Note: the PDK is modified. The flow below ran on ASAP7 with modified .lib files, in which the cells' delays, pin capacitances and power were randomly rescaled. The results are therefore not those of the original ASAP7. The other PDK files (.lef, .gds, wire RC) are unchanged.

### src/rtl/tcp_tx_scheduler_if.sv
// rtl/tcp_tx_scheduler_if.sv - producer byte streams and SiTCP transmit-port signals of the TCP TX scheduler
interface tcp_tx_scheduler_if #(
   parameter int NUM_SRC = 4
);
   logic                 tcp_open;
   logic                 tcp_tx_full;
   logic [NUM_SRC-1:0]   src_valid;
   logic [8*NUM_SRC-1:0] src_data;
   logic [NUM_SRC-1:0]   src_last;
   logic [NUM_SRC-1:0]   src_ready;
   logic                 tx_wr;
   logic [7:0]           tx_data;

   modport master (
      output tcp_open, tcp_tx_full, src_valid, src_data, src_last,
      input  src_ready, tx_wr, tx_data
   );

   modport slave (
      input  tcp_open, tcp_tx_full, src_valid, src_data, src_last,
      output src_ready, tx_wr, tx_data
   );
endinterface

### src/rtl/tcp_tx_scheduler.sv
// rtl/tcp_tx_scheduler.sv - burst-level round-robin arbiter for the SiTCP TCP transmit byte port
// Define TCP_TX_SCHED_HDR_EN to prefix every burst with the tag byte HDR_BASE | source index.
module tcp_tx_scheduler #(
   parameter int         NUM_SRC   = 4,
   parameter int         MAX_BURST = 256,
   parameter logic [7:0] HDR_BASE  = 8'hA0
) (
   input  logic              i_clk,
   input  logic              i_rst,
   tcp_tx_scheduler_if.slave bus,
   output logic [2:0]        o_grant_id,
   output logic              o_busy,
   output logic [15:0]       o_abort_cnt
);
   localparam int            CW         = $clog2(MAX_BURST + 1);
   localparam logic [CW-1:0] C_LAST_CNT = CW'(MAX_BURST - 1);

`ifdef TCP_TX_SCHED_HDR_EN
   typedef enum logic [1:0] {S_IDLE = 2'd0, S_XFER = 2'd1, S_HDR = 2'd2} state_t;
`else
   typedef enum logic [1:0] {S_IDLE = 2'd0, S_XFER = 2'd1} state_t;
`endif

   state_t             r_state;
   state_t             w_state_nxt;
   logic [2:0]         r_grant;
   logic [CW-1:0]      r_burst_cnt;
   logic               r_tx_wr;
   logic [7:0]         r_tx_data;
   logic               r_busy;
   logic [15:0]        r_abort_cnt;

   logic               w_found;
   logic [2:0]         w_winner;
   logic               w_gvalid;
   logic               w_glast;
   logic [7:0]         w_gdata;
   logic [7:0]         w_tag;
   logic [NUM_SRC-1:0] w_ready;
   logic               w_select;
   logic               w_xfer;
   logic               w_end;
   logic               w_abort;
   logic               w_hdr_emit;

   assign w_tag = HDR_BASE | {5'b0, r_grant};

   // Round-robin: first valid source strictly after the last grant, wrapping.
   always_comb begin
      w_found  = 1'b0;
      w_winner = r_grant;
      for (int k = 1; k <= NUM_SRC; k++) begin
         for (int i = 0; i < NUM_SRC; i++) begin
            if (!w_found && bus.src_valid[i] && ((int'(r_grant) + k) % NUM_SRC == i)) begin
               w_found  = 1'b1;
               w_winner = 3'(i);
            end
         end
      end
   end

   always_comb begin
      w_gvalid = 1'b0;
      w_glast  = 1'b0;
      w_gdata  = 8'h00;
      for (int i = 0; i < NUM_SRC; i++) begin
         if (r_grant == 3'(i)) begin
            w_gvalid = bus.src_valid[i];
            w_glast  = bus.src_last[i];
            w_gdata  = bus.src_data[8*i +: 8];
         end
      end
   end

   always_comb begin
      w_state_nxt = r_state;
      w_ready     = '0;
      w_select    = 1'b0;
      w_xfer      = 1'b0;
      w_end       = 1'b0;
      w_abort     = 1'b0;
      w_hdr_emit  = 1'b0;
      case (r_state)
         S_IDLE: begin
            if (bus.tcp_open && !bus.tcp_tx_full && w_found) begin
               w_select = 1'b1;
`ifdef TCP_TX_SCHED_HDR_EN
               w_state_nxt = S_HDR;
`else
               w_state_nxt = S_XFER;
`endif
            end
         end
`ifdef TCP_TX_SCHED_HDR_EN
         S_HDR: begin
            if (!bus.tcp_open) begin
               w_abort     = 1'b1;
               w_state_nxt = S_IDLE;
            end else if (!bus.tcp_tx_full) begin
               w_hdr_emit  = 1'b1;
               w_state_nxt = S_XFER;
            end
         end
`endif
         S_XFER: begin
            if (!bus.tcp_open) begin
               w_abort     = 1'b1;
               w_state_nxt = S_IDLE;
            end else begin
               for (int i = 0; i < NUM_SRC; i++) begin
                  w_ready[i] = (r_grant == 3'(i)) && !bus.tcp_tx_full;
               end
               w_xfer = w_gvalid && !bus.tcp_tx_full;
               // last and the MAX_BURST cap on the same byte collapse into one end
               if (w_xfer && (w_glast || r_burst_cnt == C_LAST_CNT)) begin
                  w_end       = 1'b1;
                  w_state_nxt = S_IDLE;
               end
            end
         end
         default: w_state_nxt = S_IDLE;
      endcase
   end

   always_ff @(posedge i_clk or posedge i_rst) begin
      if (i_rst) r_state <= S_IDLE;
      else       r_state <= w_state_nxt;
   end

   always_ff @(posedge i_clk or posedge i_rst) begin
      if (i_rst) begin
         r_grant     <= 3'(NUM_SRC - 1);
         r_burst_cnt <= '0;
         r_tx_wr     <= 1'b0;
         r_tx_data   <= 8'h00;
         r_busy      <= 1'b0;
         r_abort_cnt <= 16'h0000;
      end else begin
         if (w_select) r_grant <= w_winner;
         if (w_abort || w_end) r_burst_cnt <= '0;
         else if (w_xfer)      r_burst_cnt <= r_burst_cnt + 1'b1;
         r_tx_wr <= w_xfer | w_hdr_emit;
         if (w_xfer)          r_tx_data <= w_gdata;
         else if (w_hdr_emit) r_tx_data <= w_tag;
         r_busy <= (w_state_nxt != S_IDLE);
         if (w_abort && r_abort_cnt != 16'hFFFF) r_abort_cnt <= r_abort_cnt + 16'd1;
      end
   end

   assign bus.src_ready = w_ready;
   assign bus.tx_wr     = r_tx_wr;
   assign bus.tx_data   = r_tx_data;
   assign o_grant_id    = r_grant;
   assign o_busy        = r_busy;
   assign o_abort_cnt   = r_abort_cnt;
endmodule

### src/flat_wrapper.sv
// flat-port wrapper written by rule: the top's interface ports become plain ports
module tcp_tx_scheduler_flat 
#(
   parameter int         NUM_SRC   = 4,
   parameter int         MAX_BURST = 256,
   parameter logic [7:0] HDR_BASE  = 8'hA0
)
  (i_clk, i_rst, o_grant_id, o_busy, o_abort_cnt, bus_tcp_open, bus_tcp_tx_full, bus_src_valid, bus_src_data, bus_src_last, bus_src_ready, bus_tx_wr, bus_tx_data);
  tcp_tx_scheduler_if #(.NUM_SRC(NUM_SRC)) bus_i ();
  input  logic i_clk;
  input  logic i_rst;
  output logic [2:0] o_grant_id;
  output logic o_busy;
  output logic [15:0] o_abort_cnt;
  input wire logic [$bits(bus_i.tcp_open)-1:0] bus_tcp_open;
  input wire logic [$bits(bus_i.tcp_tx_full)-1:0] bus_tcp_tx_full;
  input wire logic [$bits(bus_i.src_valid)-1:0] bus_src_valid;
  input wire logic [$bits(bus_i.src_data)-1:0] bus_src_data;
  input wire logic [$bits(bus_i.src_last)-1:0] bus_src_last;
  output wire logic [$bits(bus_i.src_ready)-1:0] bus_src_ready;
  output wire logic [$bits(bus_i.tx_wr)-1:0] bus_tx_wr;
  output wire logic [$bits(bus_i.tx_data)-1:0] bus_tx_data;
  assign bus_i.tcp_open = bus_tcp_open;
  assign bus_i.tcp_tx_full = bus_tcp_tx_full;
  assign bus_i.src_valid = bus_src_valid;
  assign bus_i.src_data = bus_src_data;
  assign bus_i.src_last = bus_src_last;
  assign bus_src_ready = bus_i.src_ready;
  assign bus_tx_wr = bus_i.tx_wr;
  assign bus_tx_data = bus_i.tx_data;
  tcp_tx_scheduler #(.NUM_SRC(NUM_SRC), .MAX_BURST(MAX_BURST), .HDR_BASE(HDR_BASE)) u_core (.i_clk(i_clk), .i_rst(i_rst), .bus(bus_i), .o_grant_id(o_grant_id), .o_busy(o_busy), .o_abort_cnt(o_abort_cnt));
endmodule
### config.mk
export PLATFORM = asap7
export DESIGN_NAME = tcp_tx_scheduler_flat
export DESIGN_NICKNAME = d
export VERILOG_FILES = /design/src/rtl/tcp_tx_scheduler_if.sv /design/src/rtl/tcp_tx_scheduler.sv /design/src/flat_wrapper.sv
export SDC_FILE = /design/constraint.sdc
export NUM_CORES = 1
export LEC_CHECK = 0
export BUFFER_PORTS_ARGS = -buffer_cell BUFx2_ASAP7_75t_R
export CAP_MARGIN = 20
export CORE_MARGIN = 1.2
export CORE_UTILIZATION = 50
export CORNER = TC
export CTS_BUF_LIST = BUFx4_ASAP7_75t_R BUFx8_ASAP7_75t_R
export DETAILED_ROUTE_END_ITERATION = 12
export GPL_TIMING_DRIVEN = 0
export PLACE_DENSITY_LB_ADDON = 0.1
export SLEW_MARGIN = 20
export SYNTH_ARGS = -nofsm -noshare
export SYNTH_HDL_FRONTEND = slang
export SYNTH_SLANG_ARGS = --single-unit
export TC_NLDM_LIB_FILES = /design/modified/asap7sc7p5t_AO_RVT_TT_nldm_211120.lib /design/modified/asap7sc7p5t_INVBUF_RVT_TT_nldm_220122.lib /design/modified/asap7sc7p5t_OA_RVT_TT_nldm_211120.lib /design/modified/asap7sc7p5t_SIMPLE_RVT_TT_nldm_211120.lib /design/modified/asap7sc7p5t_SEQ_RVT_TT_nldm_220123.lib
### constraint.sdc
# times in ps, capacitances in fF
create_clock -name i_clk -period 490 [get_ports i_clk]
set_input_delay 147 -clock i_clk [delete_from_list [all_inputs] [get_ports i_clk]]
set_output_delay 147 -clock i_clk [all_outputs]
set_load 0.5 [all_outputs]
### asap7_excerpts/config.mk
# Some lines of asap7/config.mk
# The design's config.mk overrides what is set with ?=.
export DONT_USE_CELLS          = *x1p*_ASAP7* *xp*_ASAP7*
export DONT_USE_CELLS          += SDF* ICG*
export IO_PLACER_H             ?= M4
export IO_PLACER_V             ?= M5
export MIN_ROUTING_LAYER       ?= M2
export MIN_CLK_ROUTING_LAYER   ?= M4
export MAX_ROUTING_LAYER       ?= M7
### asap7_excerpts/tech.lef
# Some lines of asap7/lef/asap7_tech_1x_201209.lef
LAYER M2
  TYPE ROUTING ;
  DIRECTION HORIZONTAL ;
  WIDTH 0.018 ;
  PITCH 0.045 0.036 ;
END M2
LAYER M3
  TYPE ROUTING ;
  DIRECTION VERTICAL ;
  PITCH 0.036 ;
  WIDTH 0.018 ;
END M3
LAYER M4
  TYPE ROUTING ;
  DIRECTION HORIZONTAL ;
  PITCH 0.048 ;
  WIDTH 0.024 ;
END M4
LAYER M5
  TYPE ROUTING ;
  DIRECTION VERTICAL ;
  PITCH 0.048 ;
  WIDTH 0.024 ;
END M5
LAYER M6
  TYPE ROUTING ;
  DIRECTION HORIZONTAL ;
  PITCH 0.064 ;
  WIDTH 0.032 ;
END M6
LAYER M7
  TYPE ROUTING ;
  DIRECTION VERTICAL ;
  PITCH 0.064 ;
  WIDTH 0.032 ;
  TYPE ROUTING ;
  DIRECTION VERTICAL ;
END M7
# Some lines of asap7/lef/asap7sc7p5t_28_R_1x_220121a.lef
SITE asap7sc7p5t
  CLASS CORE ;
  SIZE 0.054 BY 0.270 ;
END asap7sc7p5t
### asap7_excerpts/setRC.tcl
# Some lines of asap7/setRC.tcl
# Resistance in kohm and capacitance in fF, per um of wire. Final timing uses extracted values instead.
set_layer_rc -layer M2 -resistance 4.62311E-02 -capacitance 1.84542E-01
set_layer_rc -layer M3 -resistance 3.63251E-02 -capacitance 1.53955E-01
set_layer_rc -layer M4 -resistance 2.03083E-02 -capacitance 1.89434E-01
set_layer_rc -layer M5 -resistance 1.93005E-02 -capacitance 1.71593E-01
set_layer_rc -layer M6 -resistance 1.18619E-02 -capacitance 1.76146E-01
set_layer_rc -layer M7 -resistance 1.25311E-02 -capacitance 1.47030E-01
set_wire_rc -signal -resistance 3.23151E-02 -capacitance 1.73323E-01
set_wire_rc -clock -resistance 5.13971E-02 -capacitance 1.44549E-01
### asap7_excerpts/modified/cells.lib
/* Modified .lib (not the original ASAP7 values) */
/* Excerpt of the modified library that the flow read. Cells: for some kinds of gate, the type with
   the most instances after synthesis (run 1). It also covers part of the worst setup path after
   layout (run 1). Delay tables are given for some arcs of that path, cut to the rows and columns
   near its slews and loads. Further tables are examples, with their first few index points only.
   All files have the units and conditions of the first. Other cells, attributes and tables are
   omitted. */
/* /design/modified/asap7sc7p5t_AO_RVT_TT_nldm_211120.lib (modified) */
library (asap7sc7p5t_AO_RVT_TT_nldm_211120) {
  delay_model : table_lookup;
  capacitive_load_unit (1,ff);
  leakage_power_unit : "1pW";
  time_unit : "1ps";
  voltage_unit : "1V";
  input_threshold_pct_fall : 50;
  input_threshold_pct_rise : 50;
  nom_voltage : 0.7;
  output_threshold_pct_fall : 50;
  output_threshold_pct_rise : 50;
  slew_lower_threshold_pct_fall : 10;
  slew_lower_threshold_pct_rise : 10;
  slew_upper_threshold_pct_fall : 90;
  slew_upper_threshold_pct_rise : 90;
  lu_table_template (delay_template_7x7_x1) {
    variable_1 : input_net_transition;
    variable_2 : total_output_net_capacitance;
  }
  cell (AO21x1_ASAP7_75t_R) {
    area : 0.08748;
    leakage_power () {
      value : 197.773;
    }
    pin (Y) {
      direction : output;
      function : "(A1 * A2) + (B)";
      timing () {
        related_pin : "A1";
        timing_sense : positive_unate;
        timing_type : combinational;
        cell_rise (delay_template_7x7_x1) {
          index_1 ("5, 10");
          index_2 ("0.72, 1.44, 2.88");
          values ( \
            "17.6699, 21.1381, 27.4401", \
            "18.844, 22.3105, 28.6067" \
          );
        }
      }
    }
    pin (A1) {
      direction : input;
      capacitance : 0.467061;
    }
    pin (A2) {
      direction : input;
      capacitance : 0.478817;
    }
    pin (B) {
      direction : input;
      capacitance : 0.479419;
    }
  }
}
/* /design/modified/asap7sc7p5t_INVBUF_RVT_TT_nldm_220122.lib (modified) */
library (asap7sc7p5t_INVBUF_RVT_TT_nldm_211120) {
  lu_table_template (delay_template_7x7_x1) {
    variable_1 : input_net_transition;
    variable_2 : total_output_net_capacitance;
  }
  power_lut_template (power_template_7x7_x1) {
    variable_1 : input_transition_time;
    variable_2 : total_output_net_capacitance;
  }
  cell (BUFx2_ASAP7_75t_R) {
    area : 0.0729;
    leakage_power () {
      value : 251.024;
    }
    pin (Y) {
      direction : output;
      function : "A";
      timing () {
        related_pin : "A";
        timing_sense : positive_unate;
        timing_type : combinational;
        cell_rise (delay_template_7x7_x1) {
          index_1 ("5, 10, 20");
          index_2 ("1.44, 2.88");
          values ( \
            "18.1674, 21.7244", \
            "20.0745, 23.5567", \
            "23.5402, 27.0459" \
          );
        }
        cell_fall (delay_template_7x7_x1) {
          index_1 ("5, 10");
          index_2 ("1.44, 2.88");
          values ( \
            "19.5771, 22.8088", \
            "21.3636, 24.6182" \
          );
        }
      }
    }
    pin (A) {
      direction : input;
      capacitance : 0.534279;
    }
  }
  cell (INVx1_ASAP7_75t_R) {
    area : 0.04374;
    leakage_power () {
      value : 85.4352;
    }
    pin (Y) {
      direction : output;
      function : "!A";
      timing () {
        related_pin : "A";
        timing_sense : negative_unate;
        timing_type : combinational;
        cell_rise (delay_template_7x7_x1) {
          index_1 ("10, 20");
          index_2 ("0.72, 1.44, 2.88");
          values ( \
            "8.87335, 11.8482, 17.6592", \
            "11.8251, 15.574, 21.5879" \
          );
        }
      }
      internal_power () {
        related_pin : "A";
        rise_power (power_template_7x7_x1) {
          index_1 ("5, 10");
          index_2 ("0.72, 1.44, 2.88");
          values ( \
            "0.137381, 0.140975, 0.143404", \
            "0.131348, 0.134739, 0.135777" \
          );
        }
      }
    }
    pin (A) {
      direction : input;
      capacitance : 0.564134;
    }
  }
}
/* /design/modified/asap7sc7p5t_OA_RVT_TT_nldm_211120.lib (modified) */
library (asap7sc7p5t_OA_RVT_TT_nldm_211120) {
  lu_table_template (delay_template_7x7_x1) {
    variable_1 : input_net_transition;
    variable_2 : total_output_net_capacitance;
  }
  power_lut_template (power_template_7x7_x1) {
    variable_1 : input_transition_time;
    variable_2 : total_output_net_capacitance;
  }
  cell (OA211x2_ASAP7_75t_R) {
    area : 0.11664;
    leakage_power () {
      value : 223.409;
    }
    pin (Y) {
      direction : output;
      function : "(A1 * B * C) + (A2 * B * C)";
      timing () {
        related_pin : "A1";
        timing_sense : positive_unate;
        timing_type : combinational;
        cell_rise (delay_template_7x7_x1) {
          index_1 ("5, 10");
          index_2 ("1.44, 2.88, 5.76");
          values ( \
            "26.0492, 30.1948, 37.1163", \
            "27.4444, 31.5952, 38.5085" \
          );
        }
      }
      internal_power () {
        related_pin : "C";
        when : "(!A1 * A2 * B)";
        rise_power (power_template_7x7_x1) {
          index_1 ("5, 10, 20");
          index_2 ("1.44, 2.88, 5.76");
          values ( \
            "0.198872, 0.205404, 0.21375", \
            "0.196789, 0.203468, 0.212388", \
            "0.195305, 0.201472, 0.209856" \
          );
        }
      }
    }
    pin (A1) {
      direction : input;
      capacitance : 0.605234;
    }
    pin (A2) {
      direction : input;
      capacitance : 0.640966;
    }
    pin (B) {
      direction : input;
      capacitance : 0.488327;
    }
    pin (C) {
      direction : input;
      capacitance : 0.501523;
    }
  }
}
/* /design/modified/asap7sc7p5t_SIMPLE_RVT_TT_nldm_211120.lib (modified) */
library (asap7sc7p5t_SIMPLE_RVT_TT_nldm_211120) {
  lu_table_template (delay_template_7x7_x1) {
    variable_1 : input_net_transition;
    variable_2 : total_output_net_capacitance;
  }
  cell (AND2x2_ASAP7_75t_R) {
    area : 0.08748;
    leakage_power () {
      value : 290.585;
    }
    pin (Y) {
      direction : output;
      function : "(A * B)";
      timing () {
        related_pin : "B";
        timing_sense : positive_unate;
        timing_type : combinational;
        cell_rise (delay_template_7x7_x1) {
          index_1 ("40, 80");
          index_2 ("1.44, 2.88, 5.76");
          values ( \
            "29.4775, 33.1804, 39.6055", \
            "36.2846, 40.0278, 46.5021" \
          );
        }
      }
    }
    pin (A) {
      direction : input;
      capacitance : 0.560658;
    }
    pin (B) {
      direction : input;
      capacitance : 0.610534;
    }
  }
  cell (NAND2x1_ASAP7_75t_R) {
    area : 0.08748;
    leakage_power () {
      value : 176.085;
    }
    pin (Y) {
      direction : output;
      function : "(!A) + (!B)";
      timing () {
        related_pin : "A";
        timing_sense : negative_unate;
        timing_type : combinational;
        cell_rise (delay_template_7x7_x1) {
          index_1 ("5, 10");
          index_2 ("0.72, 1.44");
          values ( \
            "9.75447, 12.5408", \
            "11.3669, 14.2448" \
          );
        }
      }
    }
    pin (A) {
      direction : input;
      capacitance : 0.980281;
    }
    pin (B) {
      direction : input;
      capacitance : 0.980428;
    }
  }
  cell (NOR2x1_ASAP7_75t_R) {
    area : 0.08748;
    leakage_power () {
      value : 184.641;
    }
    pin (Y) {
      direction : output;
      function : "(!A * !B)";
      timing () {
        related_pin : "A";
        timing_sense : negative_unate;
        timing_type : combinational;
        cell_rise (delay_template_7x7_x1) {
          index_1 ("5, 10");
          index_2 ("0.72, 1.44, 2.88");
          values ( \
            "11.3003, 14.7164, 21.4461", \
            "13.1311, 16.5741, 23.3388" \
          );
        }
      }
    }
    pin (A) {
      direction : input;
      capacitance : 1.04141;
    }
    pin (B) {
      direction : input;
      capacitance : 1.05787;
    }
  }
  cell (OR3x1_ASAP7_75t_R) {
    area : 0.08748;
    leakage_power () {
      value : 138.301;
    }
    pin (Y) {
      direction : output;
      function : "(A) + (B) + (C)";
      timing () {
        related_pin : "A";
        timing_sense : positive_unate;
        timing_type : combinational;
        cell_rise (delay_template_7x7_x1) {
          index_1 ("5, 10");
          index_2 ("0.72, 1.44, 2.88");
          values ( \
            "10.5107, 12.9284, 17.5228", \
            "11.8345, 14.2476, 18.8492" \
          );
        }
      }
    }
    pin (A) {
      direction : input;
      capacitance : 0.66249;
    }
    pin (B) {
      direction : input;
      capacitance : 0.619429;
    }
    pin (C) {
      direction : input;
      capacitance : 0.61975;
    }
  }
  cell (TIEHIx1_ASAP7_75t_R) {
    area : 0.04374;
    leakage_power () {
      value : 0.964516;
    }
    pin (H) {
      direction : output;
      function : "1";
    }
  }
  cell (XNOR2x1_ASAP7_75t_R) {
    area : 0.17496;
    leakage_power () {
      value : 313.67;
    }
    pin (Y) {
      direction : output;
      function : "(A * B) + (!A * !B)";
      timing () {
        related_pin : "A";
        timing_sense : positive_unate;
        timing_type : combinational;
        when : "B";
        cell_rise (delay_template_7x7_x1) {
          index_1 ("5, 10");
          index_2 ("0.72, 1.44, 2.88");
          values ( \
            "25.7314, 28.6322, 33.2608", \
            "27.6477, 30.4209, 35.1559" \
          );
        }
      }
    }
    pin (A) {
      direction : input;
      capacitance : 1.65632;
    }
    pin (B) {
      direction : input;
      capacitance : 1.65282;
    }
  }
}
/* /design/modified/asap7sc7p5t_SEQ_RVT_TT_nldm_220123.lib (modified) */
library (asap7sc7p5t_SEQ_RVT_TT_nldm_220123) {
  lu_table_template (delay_template_7x7) {
    variable_1 : input_net_transition;
    variable_2 : total_output_net_capacitance;
  }
  power_lut_template (passive_power_template_7x1) {
    variable_1 : input_transition_time;
  }
  cell (DFFASRHQNx1_ASAP7_75t_R) {
    area : 0.37908;
    leakage_power () {
      value : 386.664;
    }
    pin (QN) {
      direction : output;
      function : "IQN";
      timing () {
        related_pin : "CLK";
        timing_sense : non_unate;
        timing_type : rising_edge;
        cell_rise (delay_template_7x7) {
          index_1 ("5, 10, 20");
          index_2 ("0.72, 1.44");
          values ( \
            "54.876, 60.4257", \
            "56.7214, 62.2693", \
            "60.3117, 65.8781" \
          );
        }
      }
    }
    pin (CLK) {
      direction : input;
      capacitance : 0.513818;
      internal_power () {
        when : "(!D * !RESETN * !SETN * !QN)";
        rise_power (passive_power_template_7x1) {
          index_1 ("5, 10, 20");
          values ( \
            "0.277695, 0.274672, 0.269597" \
          );
        }
      }
    }
    pin (D) {
      direction : input;
      capacitance : 0.623464;
    }
    pin (RESETN) {
      direction : input;
      capacitance : 0.821167;
    }
    pin (SETN) {
      direction : input;
      capacitance : 1.19819;
    }
    ff (IQN,IQNN) {
      clear : "!SETN";
      clocked_on : "CLK";
      next_state : "!D";
      preset : "!RESETN";
    }
  }
}
(results with the modified .lib)
# Cells and area after synthesis (run 1), for the excerpt's cell types
# cell_type n area_um2
set synth_cells_by_type {}
lappend synth_cells_by_type {INVx1 50 2.187}
lappend synth_cells_by_type {DFFASRHQNx1 37 14.026}
lappend synth_cells_by_type {OA211x2 26 3.033}
lappend synth_cells_by_type {NAND2x1 22 1.925}
lappend synth_cells_by_type {OR3x1 15 1.312}
lappend synth_cells_by_type {AND2x2 10 0.875}
lappend synth_cells_by_type {XNOR2x1 9 1.575}
lappend synth_cells_by_type {BUFx2 9 0.656}
lappend synth_cells_by_type {AO21x1 4 0.350}
lappend synth_cells_by_type {NOR2x1 3 0.262}
lappend synth_cells_by_type {TIEHIx1 1 0.044}
lappend synth_cells_by_type {{other types (23)} 79 9.200}
lappend synth_cells_by_type {total 265 35.444}

# Cell delays on the worst setup path of the routed design (run 1)
# Extracted parasitics: loads include the wires, and delays are computed at the effective capacitance, not at the whole load.
dict set report layout_path_start {
  kind {in2out}
  input_arrival_ps 147.0
}
# cell_type arc edge_in_out wire_delay_in_ps input_slew_ps fanout output_load_fF cell_delay_ps
set layout_path_arcs {}
lappend layout_path_arcs {BUFx2 {A -> Y} {fall -> fall} 0.0 0.1 3 2.21 19.4}
lappend layout_path_arcs {INVx1 {A -> Y} {fall -> rise} 0.2 13.2 3 2.22 16.2}
lappend layout_path_arcs {AND4x1 {C -> Y} {rise -> rise} 0.1 23.7 5 4.45 50.8}
lappend layout_path_arcs {AND2x2 {B -> Y} {rise -> rise} 0.3 49.0 1 0.72 29.1}
lappend layout_path_arcs {BUFx2 {A -> Y} {rise -> rise} 0.1 9.9 1 0.87 18.7}
dict set report layout_capture {
  arrival_ps 282.0
  t_required_ps 343.0
  setup_slack_ps 61.0
}

(results with the modified .lib)
==> flow_summary.yaml, run 1 <==
timing:
  setup_tns_ps: 0
  fin_ws_ps: 61.0
  max_freq_mhz: 2330
  min_period_ps: 429
  relSlewSlack_pct: 78.0
  worstMarginPinSlew_ps: 70.3
  hold_viol_final: 0
  finClkSkew_ps: 3.19
  fin_crit_sh_pct: 87.6
  rsz0062_at_grt: "false"
  maxSlewViolCount: 0
  whs_ps: 60.6
  final-setup-viol-count: 0
floorplanning:
  die_y_um: 10.8
  ios: 77
  core-area_um2: 67.8
  rows: 30
  floorplan.initialDensity_pct: 52.3
  die_area_um2: 117
  die_w_um: 10.8
hold_path:
  hold_class: "reg -> reg"
grt:
  grtUsageTotal_pct: 7.76
  first_global_vias: 2616
  grt_pass1_wl_um: 1170
  overflow: 0
  grt_max_degree: 14
synthesis:
  synth-simple-area-share_pct: 22.5
  synthesis.area_um2: 35.4
  synthDistinctLibCells: 34
  yosysWarnings: 1
  ys_ff_latch: 37
  synth_fa_ha_area_share_pct: 0
  synth_seq_area_share_pct: 39.6
  synth-xor-area-share_pct: 6.25
  synth_comb_area_leader: "simple AND/OR/NAND/NOR gates"
  avgSynthCellArea_um2: 0.134
  syn-instance-count: 265
  synth_compound_area_share_pct: 20.9
outcome:
  status: "finished clean"
place:
  placed_cells: 438
  post-place-ws_ps: 62.8
  io_buffers: 75
  hpwl_um: 578
  dpl_cell_area_um2: 44.6
  gp_congestion: 0.570
power_and_ir_drop:
  seqPwrFrac_pct: 35.2
  power.internal_uw: 270
  p_leak_nw: 50.2
  p_clk_share_pct: 14.7
  p_per_area_nw_per_um2: 9180
  swShare_pct: 35.1
  p_switching_uw: 146
  vdd_drop_max_mv: 2.34
  power_frac_comb_pct: 50.0
detailed_routing:
  wirelength_um: 696
  wl_per_cell_um: 1.56
  ant_nets: 0
  route.detailed.drc: 0
  drtIter0Drc: 55
  viasPerCell: 6.08
  first_pass_iters: 4
  vias: 2705
worst_setup_path:
  crit_fanout: 5
  cp_data_required_time_ps: 343
  critPathMaxStageDelay_ps: 51
  arrival_ps: 282
  cpMostUsedCell: "BUFx2"
  start_kind: "primary input"
  setup.worst_path.end_class: "primary output"
  worstPathCellList: "BUFx2 -> INVx1 -> AND4x1 -> AND2x2 -> BUFx2"
  worst-setup-path-type: "in -> out"
  slowest_stage: "AND4x1"
clock_network:
  clockBufferDepth: 2
  cts_root_buf: "BUFx4"
  cts-htree-levels: 2
  cts_tree: "done"
  cts_setup_buffers: 0
  cts_sinks: 37
  cts_resized: 0
  clk_latency_ps: 59
  path_clk_slew_ps: 23
  ctsHoldBuffers: 0
  numCtsBuffers: 5
job:
  max-cap-violations: 0
finish:
  area_growth_pct: 27.7
  drive_gt1_share_pct: 42.3
  n_antenna_cell: 0
  finalNetCount: 429
  final_cells: 445
  final_area_um2: 45.3
## sequential cells by signal (all words and copies together), names as in the netlist
name / cells
u_core.o_abort_cnt: 16
u_core.bus.tx_wr: 1
u_core.r_burst_cnt: 9
u_core.o_grant_id: 2
u_core.o_busy: 1
u_core.bus.tx_data: 8
## placed cells by master, fill, tap and decap left out, types with 5 or more instances in the layout
cell         count
BUFx2           84
INVx1           49
DFFASRHQNx1     37
TIEHIx1         37
OA211x2         26
NAND2x1         22
OAI21x1         18
OR3x1           15
AND2x2          10
OR4x1            9
XNOR2x1          9
OR3x2            6
BUFx4            6
OR4x2            5
## through the flow
stage,total power [mW],util (%)
6_report,0.416,66.8
2_1_floorplan,0.298,-
3_3_place_gp,0.356,65.2
5_1_grt,0.433,66.8
3_5_place_dp,0.359,65.8
4_1_cts,0.419,66.8
## layout make-up
cell class              instances  area [µm²]
plain buffers                  14        1.27
clock buffers                   6       0.612
clock inverters                 1      0.0583
fillers                       398        22.5
inverters                      54        2.46
multi-input cells             158        17.6
flip-flops and latches         37        14.0
well taps                      60        1.75
tie cells                      38        1.66
repair buffers                 77        5.82
## cells by family after synthesis
family,count (synthesis)
flip-flops,37
XOR/XNOR,13
AND/OR/NAND/NOR,83
other,2
AO/OA/AOI/OAI,62
buffers and inverters,68
## synth_stat cells, drive strengths merged
cell type | number | area share (%)
OA211 | 26 | 8.6
OR5 | 4 | 1.3
OA21 | 4 | 1.2
NOR2 | 3 | 0.74
DFFASRHQN | 37 | 40
AND4 | 3 | 0.86
AOI211 | 2 | 0.99
OR2 | 3 | 0.74
NOR3 | 1 | 0.82
AND2 | 10 | 2.5
AO21 | 4 | 0.99
AO32 | 1 | 0.33
NAND2 | 22 | 5.4
INV | 54 | 6.9
TIEHI | 1 | 0.12
XNOR2 | 13 | 6.3
OR3 | 21 | 5.4
AOI221 | 1 | 0.58
OAI21 | 18 | 5.9
AOI22 | 1 | 0.41
AND3 | 2 | 0.49
BUF | 14 | 3.6
AOI21 | 1 | 0.33
TIELO | 1 | 0.12
OA22 | 1 | 0.41
OR4 | 14 | 4.2
AO221 | 3 | 1.2
## critical path: cells and delay by family
kind / cells / cell delay [ps]
and+or+nand+nor: 2 / 80
buffers and inverters: 3 / 54
## power groups by stage
stage | Combinational (mW) | Clock (mW) | Sequential [mW]
6_report | 0.208 | 0.0613 | 0.147
5_1_grt | 0.219 | 0.0652 | 0.149
4_1_cts | 0.210 | 0.0625 | 0.147
3_5_place_dp | 0.210 | 0 | 0.149
3_3_place_gp | 0.207 | 0 | 0.149
2_1_floorplan | 0.153 | 0 | 0.146
## path summary, 6_finish.rpt
| path | from | cells past startpoint | endpoint | slack, ps |
|---|---|---|---|---|
| min in group asynchronous | i_rst | 2 | u_core.o_abort_cnt[2] | 95 |
| worst max register to register | u_core.o_grant_id[1] | 6 | u_core.r_burst_cnt[4] | 165 |
| max in group asynchronous | i_rst | 3 | u_core.o_grant_id[0] | 315 |
| worst max-delay path | bus_tcp_tx_full | 5 | bus_src_ready[0] | 61 |
| worst min-delay path | u_core.bus.tx_data[7] | 1 | u_core.bus.tx_data[7] | 61 |
| worst min register to register | u_core.bus.tx_data[7] | 1 | u_core.bus.tx_data[7] | 61 |
## per-layer routing
metal  wire [µm]  track usage (%)  vias up
M2           242             15.4     1432
M3           332             15.1      147
M7             0                0        -
M5            35             2.94        0
M4            86             4.57       44
M1             -                -     1082
M6             0                0        0
Power figures use the tool's default switching activity.
==> run 2: changes to the inputs <==
Settings changed: CORE_MARGIN 1.2 to 2, GPL_ROUTABILITY_DRIVEN set to 0, REMOVE_ABC_BUFFERS set to 1.
(results with the modified .lib)
==> run 2 against run 1 <==
Compared with the run above: clock skew increased by 1.2 ps; first-iteration DRC count grew 36%; count of clock-buffer cells in the layout fell by 1; final cell count shrank 1.8%; sequential power about the same; fmax rose by 0.87%.
==> flow_summary.yaml, run 2 (synthesis results as in run 1) <==
clock_network:
  cts_setup_buffers: 0
  cts_resized: 0
  cts-htree-levels: 2
  ctsHoldBuffers: 0
  path_clk_slew_ps: 25
  numCtsBuffers: 5
  cts_tree: "done"
  clockBufferDepth: 2
  cts_sinks: 37
  cts_root_buf: "BUFx4"
  clk_latency_ps: 61
power_and_ir_drop:
  p_clk_share_pct: 15.2
  power_frac_comb_pct: 49.1
  power.internal_uw: 268
  seqPwrFrac_pct: 35.8
  swShare_pct: 36.0
  p_per_area_nw_per_um2: 9350
  vdd_drop_max_mv: 2.90
  p_switching_uw: 151
  p_leak_nw: 48.6
worst_setup_path:
  slowest_stage: "DFFASRHQNx1"
  cp_data_required_time_ps: 343
  crit_fanout: 15
  setup.worst_path.end_class: "primary output"
  start_kind: "flip-flop"
  critPathMaxStageDelay_ps: 77
  worstPathCellList: "INVx2 -> AND4x1 -> AND2x2 -> BUFx2"
  worst-setup-path-type: "reg -> out"
  arrival_ps: 278
floorplanning:
  die_y_um: 12.4
  die_area_um2: 154
  core-area_um2: 67.4
  ios: 77
  die_w_um: 12.4
  floorplan.initialDensity_pct: 52.6
  rows: 30
finish:
  drive_gt1_share_pct: 41.1
  finalNetCount: 420
  final_cell_mix: "BUFx2 (75), INVx1 (49), DFFASRHQNx1 (37), TIEHIx1 (37), OA211x2 (26)"
  area_growth_pct: 26.3
  final_common_cell: "BUFx2"
  n_antenna_cell: 0
  largest_register_ffs: 16
  final_area_um2: 44.8
timing:
  fin_crit_sh_pct: 86.8
  min_period_ps: 425
  rsz0062_at_grt: "false"
  fin_ws_ps: 64.7
  hold_viol_final: 0
  max_freq_mhz: 2350
  maxSlewViolCount: 0
  worstMarginPinSlew_ps: 185
  finClkSkew_ps: 4.44
  relSlewSlack_pct: 42.1
  final-setup-viol-count: 0
detailed_routing:
  ant_nets: 0
  route.detailed.drc: 0
  vias: 2672
  wl_per_cell_um: 1.71
  wl_m4_um: 87
  drtIter0Drc: 75
  m2_length_um: 241
  viasPerCell: 6.11
  first_pass_iters: 4
  wirelength_um: 749
  m3_length_um: 347
outcome:
  status: "finished clean"
grt:
  overflow: 0
  grt_max_degree: 21
  grtUsageTotal_pct: 6.05
  grt_pass1_wl_um: 1210
  first_global_vias: 2600
place:
  io_buffers: 75
  dpl_cell_area_um2: 43.8
  post-place-ws_ps: 66.1
  hpwl_um: 612
hold_path:
  hold_class: "reg -> reg"
job:
  max-cap-violations: 0
## run 2: changes by cell type in the layout (fill, tap and decap cells not counted)
cell | before | now
BUFx10 | 1 | 0
BUFx12f | 0 | 1
BUFx2 | 84 | 75
BUFx4 | 6 | 5
INVx4 | 0 | 1
INVx5 | 0 | 1
## run 2: power groups by stage
stage / clock [mW] / sequential [mW] / combinational [mW]
floorplan: 0 / 0.162 / 0.122
global placement: 0 / 0.168 / 0.175
detailed placement: 0 / 0.155 / 0.201
CTS: 0.0641 / 0.153 / 0.202
global route: 0.0668 / 0.152 / 0.217
finish: 0.0635 / 0.150 / 0.205
## run 2: routing by layer
| metal | up-vias | global-route usage, % | share of wire [%] |
|---|---|---|---|
| M1 | 1066 | - | - |
| M2 | 1418 | 11.3 | 32 |
| M3 | 138 | 11.3 | 46 |
| M4 | 50 | 3.17 | 12 |
| M5 | 0 | 4.18 | 9.7 |
| M6 | 0 | 0 | 0 |
| M7 | - | 0 | 0 |
## run 2: final timing paths
check | slack [ps] | endpoint | depth (start not counted) | startpoint
max | 65 | bus_src_ready[3] | 4 | u_core.o_grant_id[1]
min | 60 | u_core.bus.tx_data[3] | 1 | u_core.bus.tx_data[3]
max reg2reg | 133 | u_core.r_burst_cnt[6] | 6 | u_core.o_grant_id[0]
min reg2reg | 60 | u_core.bus.tx_data[3] | 1 | u_core.bus.tx_data[3]
max in group asynchronous | 320 | u_core.o_busy | 3 | i_rst
min in group asynchronous | 101 | u_core.bus.tx_data[5] | 2 | i_rst
## run 2: layout make-up
type / instances / area (µm²)
fillers: 401 / 22.6
inverters: 54 / 2.46
multi-input cells: 158 / 17.6
well taps: 60 / 1.75
clock buffers: 5 / 0.510
repair buffers: 82 / 6.49
clock inverters: 3 / 0.248
tie cells: 38 / 1.66
flip-flops and latches: 37 / 14.0
## run 2: worst max-delay path, delay by kind of cell, from the launching register on
| family | cells | cell delay [ps] |
|---|---|---|
| simple gates | 2 | 82 |
| flops | 1 | 77 |
| buf+inv | 2 | 57 |
## run 2: per-stage QoR
stage	setup TNS [ps]	hold WS [ps]	power, mW	std cells	utilization, %
6_report	0	59.9	0.419	437	66.5
5_1_grt	0	61.7	0.436	437	66.5
4_1_cts	0	60.4	0.419	435	66.2
3_5_place_dp	0	61.7	0.357	427	65.1
3_3_place_gp	-1.58	61.5	0.343	422	63.8
2_1_floorplan	0	59.7	0.284	287	-
